**config.mk**
```make
export PLATFORM = asap7
export DESIGN_NAME = control_layer_seq
export DESIGN_NICKNAME = d
export VERILOG_FILES = /design/src/rtl/layer_ctrl_pkg.sv /design/src/rtl/valid_delay_line.sv /design/src/rtl/control_layer_seq.sv
export SDC_FILE = /design/constraint.sdc
export NUM_CORES = 1
export LEC_CHECK = 0
export BUFFER_PORTS_ARGS = -buffer_cell BUFx4_ASAP7_75t_R
export CAP_MARGIN = 0
export CORE_MARGIN = 1
export CORE_UTILIZATION = 56
export CORNER = BC
export DETAILED_ROUTE_END_ITERATION = 10
export PLACE_DENSITY_LB_ADDON = 0.15
export SLEW_MARGIN = 5
export SYNTH_ARGS = -nofsm -noshare
export SYNTH_HDL_FRONTEND = slang
export SYNTH_SLANG_ARGS = --single-unit
```
**constraint.sdc**
```tcl
# times in ps, capacitances in fF
create_clock -name clk -period 320 [get_ports clk]
set_clock_uncertainty 15 [all_clocks]
set_input_delay 32 -clock clk [delete_from_list [all_inputs] [get_ports clk]]
set_output_delay 32 -clock clk [all_outputs]
set_load 10 [all_outputs]
```
**src/rtl/layer_ctrl_pkg.sv**
```systemverilog
// Shared types and helpers for the per-layer control sequencer (control_layer_seq).
package layer_ctrl_pkg;

  typedef enum logic [1:0] {
    ST_IDLE  = 2'd0,
    ST_SCAN  = 2'd1,
    ST_DRAIN = 2'd2
  } layer_state_t;

  // Next pool position along one axis; wraps to 0 after the last index.
  function automatic int unsigned pool_step(input int unsigned pos, input int unsigned last);
    return (pos >= last) ? 32'd0 : pos + 32'd1;
  endfunction

endpackage

```
**src/rtl/valid_delay_line.sv**
```systemverilog
// Shift-register valid chain: taps[i] is din delayed i+1 cycles, last is the deepest tap.
module valid_delay_line #(
  parameter int DEPTH = 4
) (
  input  logic             clk,
  input  logic             rst,
  input  logic             din,
  output logic [DEPTH-1:0] taps,
  output logic             last
);

  if (DEPTH == 1) begin : g_one
    always_ff @(posedge clk) begin
      if (!rst) taps <= '0;
      else      taps <= din;
    end
  end else begin : g_many
    always_ff @(posedge clk) begin
      if (!rst) taps <= '0;
      else      taps <= {taps[DEPTH-2:0], din};
    end
  end

  assign last = taps[DEPTH-1];

endmodule

```
**src/rtl/control_layer_seq.sv**
```systemverilog
// Per-layer control sequencer: padded scan, window valid, conv/bias valid chains, 2x2 pool strobes.
// Optional protocol checker on err is built only when CTRL_LAYER_PROTO_CHECK_EN is defined.
//
//   state    | meaning
//   ST_IDLE  | waiting for start; no beats, counters at 0
//   ST_SCAN  | walking the padded frame row-major, one beat per pad cycle or accepted pixel
//   ST_DRAIN | scan finished; waiting for valid chains and pool output to empty
module control_layer_seq
  import layer_ctrl_pkg::*;
#(
  parameter int WIDTH    = 5,
  parameter int HEIGHT   = 5,
  parameter int PAD      = 1,
  parameter int CONV_LAT = 4,
  parameter int BIAS_LAT = 6,
  parameter int POOL     = 1,
  parameter int CNT_W    = 16
) (
  input  logic                clk,
  input  logic                rst,
  input  logic                start,
  input  logic                valid_in,
  output logic                in_ready,
  output logic                padding_valid,
  output logic [CNT_W-1:0]    counter_col,
  output logic [CNT_W-1:0]    counter_row,
  output logic                valid_in_pipeline2D,
  output logic [CONV_LAT-1:0] valid_pipeline2D,
  output logic                valid_in_bias,
  output logic [BIAS_LAT-1:0] valid_pipeline_bias,
  output logic                valid_in_maxpooling,
  output logic                valid_in_max,
  output logic                valid_in_max1,
  output logic                valid_out,
  output logic                busy,
  output logic                frame_done,
  output logic                err
);

  localparam int PW = WIDTH + 2 * PAD;
  localparam int PH = HEIGHT + 2 * PAD;
  localparam int unsigned OW_LAST_U = PW - 3;
  localparam int unsigned OH_LAST_U = PH - 3;

  localparam logic [CNT_W-1:0] ONE       = CNT_W'(1);
  localparam logic [CNT_W-1:0] TWO       = CNT_W'(2);
  localparam logic [CNT_W-1:0] COL_LAST  = CNT_W'(PW - 1);
  localparam logic [CNT_W-1:0] ROW_LAST  = CNT_W'(PH - 1);
  localparam logic [CNT_W-1:0] PAD_LO    = CNT_W'(PAD);
  localparam logic [CNT_W-1:0] COL_PAD_HI = CNT_W'(PW - PAD);
  localparam logic [CNT_W-1:0] ROW_PAD_HI = CNT_W'(PH - PAD);
  localparam logic [CNT_W-1:0] OW_LAST   = CNT_W'(PW - 3);

  function automatic logic pad_at(input logic [CNT_W-1:0] r, input logic [CNT_W-1:0] c);
    return (r < PAD_LO) || (r >= ROW_PAD_HI) || (c < PAD_LO) || (c >= COL_PAD_HI);
  endfunction

  layer_state_t     state, state_nx;
  logic [CNT_W-1:0] col_nx, row_nx;
  logic             beat, last_beat, window, chains_empty, pool_strobe;

  // padding_valid/in_ready already describe the pending position, so a beat needs no decode here.
  assign beat      = (state == ST_SCAN) && (padding_valid || valid_in);
  assign last_beat = beat && (counter_row == ROW_LAST) && (counter_col == COL_LAST);
  assign window    = beat && (counter_row >= TWO) && (counter_col >= TWO);

  assign chains_empty = !valid_in_pipeline2D && !(|valid_pipeline2D) &&
                        !(|valid_pipeline_bias) && !valid_out;

  always_comb begin
    state_nx = state;
    col_nx   = counter_col;
    row_nx   = counter_row;
    case (state)
      ST_IDLE: if (start) state_nx = ST_SCAN;
      ST_SCAN: begin
        if (last_beat) begin
          state_nx = ST_DRAIN;
          col_nx   = '0;
          row_nx   = '0;
        end else if (beat) begin
          if (counter_col == COL_LAST) begin
            col_nx = '0;
            row_nx = counter_row + ONE;
          end else begin
            col_nx = counter_col + ONE;
          end
        end
      end
      ST_DRAIN: if (chains_empty) state_nx = ST_IDLE;
      default:  state_nx = ST_IDLE;
    endcase
  end

  always_ff @(posedge clk) begin
    if (!rst) begin
      state               <= ST_IDLE;
      counter_col         <= '0;
      counter_row         <= '0;
      padding_valid       <= 1'b0;
      in_ready            <= 1'b0;
      busy                <= 1'b0;
      frame_done          <= 1'b0;
      valid_in_pipeline2D <= 1'b0;
      valid_out           <= 1'b0;
    end else begin
      state               <= state_nx;
      counter_col         <= col_nx;
      counter_row         <= row_nx;
      padding_valid       <= (state_nx == ST_SCAN) && pad_at(row_nx, col_nx);
      in_ready            <= (state_nx == ST_SCAN) && !pad_at(row_nx, col_nx);
      busy                <= (state_nx != ST_IDLE);
      frame_done          <= (state == ST_DRAIN) && chains_empty;
      valid_in_pipeline2D <= window;
      valid_out           <= pool_strobe;
    end
  end

  valid_delay_line #(.DEPTH(CONV_LAT)) u_conv_chain (
    .clk  (clk),
    .rst  (rst),
    .din  (valid_in_pipeline2D),
    .taps (valid_pipeline2D),
    .last (valid_in_bias)
  );

  valid_delay_line #(.DEPTH(BIAS_LAT)) u_bias_chain (
    .clk  (clk),
    .rst  (rst),
    .din  (valid_in_bias),
    .taps (valid_pipeline_bias),
    .last (valid_in_maxpooling)
  );

  if (POOL != 0) begin : g_pool
    logic [CNT_W-1:0] pool_col, pool_row;

    // Odd trailing column/row is still counted so the next row starts aligned.
    always_ff @(posedge clk) begin
      if (!rst) begin
        pool_col <= '0;
        pool_row <= '0;
      end else if (valid_in_maxpooling) begin
        pool_col <= CNT_W'(pool_step(32'(pool_col), OW_LAST_U));
        if (pool_col == OW_LAST)
          pool_row <= CNT_W'(pool_step(32'(pool_row), OH_LAST_U));
      end
    end

    assign valid_in_max  = valid_in_maxpooling & pool_col[0];
    assign valid_in_max1 = valid_in_max & pool_row[0];
    assign pool_strobe   = valid_in_max1;
  end else begin : g_bypass
    assign valid_in_max  = 1'b0;
    assign valid_in_max1 = 1'b0;
    assign pool_strobe   = valid_in_maxpooling;
  end

`ifdef CTRL_LAYER_PROTO_CHECK_EN
  always_ff @(posedge clk) begin
    if (!rst)
      err <= 1'b0;
    else if (((state == ST_SCAN) && valid_in && !in_ready) || (start && (state != ST_IDLE)))
      err <= 1'b1;
  end
`else
  assign err = 1'b0;
`endif

endmodule

```
# Word-level counts from Yosys, hierarchy flattened

Cells that the tools add are included.

Register bits: 82
Input bits: 4
Output and inout port bits: 53
Logic and storage cells: 72

Add/subtract/negate cells: 4
$lt $le $gt $ge: 8
Equality and inequality tests: 6
Multiplexer cells: 14
Bitwise operators: 2
Reductions and logical operators: 25

Operators with widths:

| operator              | number |
|---|---|
| $mux 16               | 10 |
| $add 16x1->16 const B | 4 |
| $ge 16x3->1 const B   | 4 |
| $eq 16x3->1 const B   | 3 |
| $ge 16x2->1 const B   | 2 |
| $lt 16x1->1 const B   | 2 |
| $logic_and 1x1->1     | 11 |
| $mux 2                | 3 |
| $pmux 2 s3            | 1 |
| $reduce_or 6->1       | 1 |
| $logic_not 1->1       | 5 |
| $eq 2x1->1 const B    | 2 |
| $logic_or 1x1->1      | 4 |
| $reduce_or 4->1       | 1 |
| $and 1x1->1           | 2 |
| $eq 2x2->1 const B    | 1 |
| $logic_not 2->1       | 1 |
| $reduce_and 2->1      | 1 |
| $reduce_bool 2->1     | 1 |

# Depth between registers and ports, before layout

Depth after elaboration: 12
Mapped depth: 10
Mapped depth without buffers: 8

# Hierarchy

Synthesis repeated with hierarchy kept, for this count alone.

Cells, all modules: 368
Area, all modules: 46.044 sq um

By module, submodules not included:

| module                          | instances | cells an instance | area each (sq um) |
|---|---|---|---|
| control_layer_seq               | 1         | 336               | 40.868 |
| valid_delay_line (u_bias_chain) | 1         | 19                | 3.106 |
| valid_delay_line (u_conv_chain) | 1         | 13                | 2.070 |

# Least setup slack after synthesis

OpenSTA, ideal clock, no wires.

Kind: reg2reg
From: register counter_col[2]
To: register in_ready
Setup time: 15.1 ps
Arrival time: 268.0 ps
Required time: 289.9 ps
Path slack: 21.9 ps
Stages on the path, launching flop included: 10
Path buffers: 1
Period minus slack after synthesis: 298.1 ps
Cells stage by stage: DFFHQNx1 INVx1 NAND2x1 OR5x1 BUFx3 OR5x1 OA21x2 OR4x1 OR5x1 NOR2x1

Word-level cells in the longest chain between the ends: 11

Ends and longest elaborated chain:

| what                                                   | line                     | source |
|---|---|---|
| from (decl)                                            | control_layer_seq.sv:25  | `output logic [CNT_W-1:0] counter_col,` |
| from (signal assigned)                                 | control_layer_seq.sv:108 | `counter_col <= col_nx;` |
| branches (longest 10 deep; another with $add 16x1->16) | -                        |  |
| $logic_and 1x1->1 (*)                                  | control_layer_seq.sv:111 | `in_ready <= (state_nx == ST_SCAN) && !pad_at(row_nx, col_nx);` |
| to (signal assigned)                                   | control_layer_seq.sv:111 |  |
| to (decl)                                              | control_layer_seq.sv:23  | `output logic in_ready,` |

Mark *: on every way between the ends.
A chain may end at the register's enable or synchronous reset.

# Worst setup path in the final report

From: register counter_col[7]
To: register in_ready

The elaborated chain is that of the path after synthesis.

==> flow_summary.yaml <==
setup_path:
  critPathMaxFanout: 7
  reg2reg_depth: 9
  critPathLaunchType: "flop"
  path_cells: "BUFx3 -> OR3x1 -> OR4x1 -> XNOR2x1 -> OR3x1 -> OA21x2 -> OR5x1 -> OR5x1 -> NOR2x1"
  crit_path_end_kind: "flop"
  required_ps: 339
  cp_data_arrival_time_ps: 319
  r2r_start: "counter_col[7]"
  critical_path_class: "reg -> reg"
  crit_path_max_incr_delay_ps: 48
  slowest_stage: "DFFHQNx1"
  worstSetupStartpoint: "counter_col[7]"
finish:
  syn2layout_area_growth_pct: 17.6
  fillCellCount: 404
  antenna_cells: 0
  multi_input_area_um2: 21.8
  drive_above_1_share_pct: 37.8
  regArea_um2: 16.3
  final_nets: 402
sta:
  rsz0062_at_grt: "false"
  final.setup.worst_slack_ps: 19.3
  setup_viol: 0
  fin_crit_sh_pct: 94.0
  relSlewSlack_pct: 76.1
  period_minus_slack_ps: 301
  timing.setup.tns_ps: 0
  hold_viol: 0
  tightest_slew_ps: 76.4
  fmax_mhz: 3330
  final_max_slew_viol_count: 0
floorplan:
  start_util_pct: 58.7
  num_io_pins: 57
  core-area_um2: 72.3
  die_h_um: 10.7
  die_x_um: 10.7
  rows: 31
  dieArea_um2: 115
global_routing:
  grt_overflow: 0
  grt_pass1_wl_um: 1280
  grt_use_total_pct: 8.63
  first_global_vias: 2844
  grt_max_degree: 52
synthesis:
  syn_inst: 344
  yosysSeqAreaShare_pct: 38.5
  ys_ff_latch: 56
  syn-cell-area_um2: 42.4
  yosysWarnings: 1
  synth.distinct_cells: 30
  postSynthAreaPerCell_um2: 0.123
  syn-num-nets: 348
placement:
  io_buffer_count: 55
  place_hpwl_um: 604
  preCtsSetupSlack_ps: 22.7
  gp_congestion: 0.565
cts:
  clk_pin_slew_ps: 37
  cts-root-buf: "BUFx2"
  insertion_delay_ps: 45
  cts_setup_buffers: 0
  cts_tree: "built"
  cts_buffers: 5
  cts_resized: 0
  cts_hold_buf: 0
  clock_sinks: 56
  cts.path.max_buffers: 2
  htree_num_levels: 2
drt:
  totalWireLength_um: 789
  drc_errors: 0
  route.antenna.remaining_nets: 0
  drt-initial-drc-count: 101
  first_pass_iters: 3
  viasPerCell: 6.67
  vias: 3074
  routedWlPerCell_um: 1.71
hold_path:
  holdCritPathClass: "in -> reg"
  holdPathStages: 2
  hp-start: "rst"
power_and_ir_drop:
  ir_drop_mv: 2.74
  finalPower_mw: 0.423
  powerDensity_nw_per_um2: 8480
  leakage_nw: 35.4
job:
  maxCapViolCount: 0
outcome:
  status: "complete, no violations"
-- worst paths after layout --
kind	endpoint	slack, ps
worst min register to register	u_conv_chain.taps[2]	32
worst max register to register	in_ready	19
worst min-delay path	counter_col[0]	11
worst max-delay path	in_ready	19
-- critical path, delay by kind of cell, from the launching register on --
kind | cells | cell delay [ps]
simple gates | 6 | 172
flops | 1 | 48
buf+inv | 1 | 21
compound gates | 1 | 13
xor+xnor | 1 | 19
-- power breakdown --
group	leakage, nW	internal, mW	switching, mW
Combinational	25.7	0.00972	0.0151
Sequential	9.22	0.264	0.00244
Clock	0.538	0.0487	0.0832
Total	35.4	0.323	0.101
-- cell type report --
cell class                      instances  area share, %
Multi-Input combinational cell        207           43.6
Sequential cell                        56           32.7
Timing Repair Buffer                   65           13.0
Inverter                               62           5.43
Tap cell                               62           3.62
Clock buffer                            7           1.34
Clock inverter                          1          0.146
Tie cell                                1         0.0876
-- cells in the mapped netlist --
library cell	number	area share, %
NAND2x1	10	2.1
XOR2x2	1	0.38
BUFx2	13	2.2
AO32x1	1	0.27
NOR2x1	9	1.9
AOI21x1	4	1.1
AO21x1	13	2.7
TIELOx1	1	0.10
OAI21x1	6	1.6
AND5x1	2	0.55
BUFx6f	3	1.0
OR4x1	12	2.9
OR2x2	5	1.0
XNOR2x1	2	0.82
OR5x1	10	2.7
NAND2x2	1	0.34
INVx1	62	6.4
AND3x1	22	4.5
DFFHQNx1	56	38
OA211x2	4	1.1
OR3x1	22	4.5
AND5x2	1	0.69
AND2x2	36	7.4
AND4x1	15	3.6
OA21x2	7	1.7
BUFx3	2	0.41
XNOR2x2	20	7.6
AND2x4	1	0.34
NOR3x1	1	0.38
AO211x2	2	1.1
-- cells in the final DEF (no fill, tap or decap), drive strengths merged, types with 6 or more instances in the layout --
cell type / n
BUF: 72
INV: 63
DFFHQN: 56
AND2: 37
OR3: 22
AND3: 22
XNOR2: 22
AND4: 15
AO21: 13
OR4: 12
NAND2: 11
OR5: 10
NOR2: 9
OA21: 7
OAI21: 6
-- per-stage QoR --
| step | hold slack, ps | utilization [%] | std cells | area, um^2 |
|---|---|---|---|---|
| after detailed placement | 31.9 | 68.0 | 453 | 49.2 |
| after floorplan | 23.7 | - | 344 | 42.4 |
| after global routing | 8.95 | 69.0 | 461 | 49.9 |
| after CTS | 11.7 | 69.0 | 461 | 49.9 |
| final | 10.7 | 69.0 | 461 | 49.9 |
| after global placement | 31.8 | 68.0 | 453 | 49.2 |
-- flip-flops by register name, indices dropped and copies added (netlist names) --
register             cells
u_conv_chain.taps        4
busy                     1
counter_row             16
frame_done               1
padding_valid            1
u_bias_chain.taps        6
state                    2
valid_out                1
g_pool.pool_col          3
valid_in_pipeline2D      1
g_pool.pool_row          3
in_ready                 1
counter_col             16
-- metal layers --
metal  routed length (um)  up-vias  track usage [%]  share of wire (%)
M1                      -     1236                -                  -
M2                    313     1625             19.4                 40
M3                    379      183             17.3                 48
M4                     76       30             2.92                9.6
M5                     21        0             2.25                2.7
M6                      0        0                0                  0
M7                      0        -                0                  0
-- cells by family (layout without fill, tap and decap cells) --
logic type	after synthesis	after routing	synth area share (%)
and+or+nand+nor	147	147	33.0
buffers and inverters	80	135	10.1
DFF	56	56	38.5
AOI/OAI and AO/OA	37	37	9.59
xor gates and xnor gates	23	23	8.76
other	1	1	0.103
Note: power is estimated with default switching activity, not from simulation.
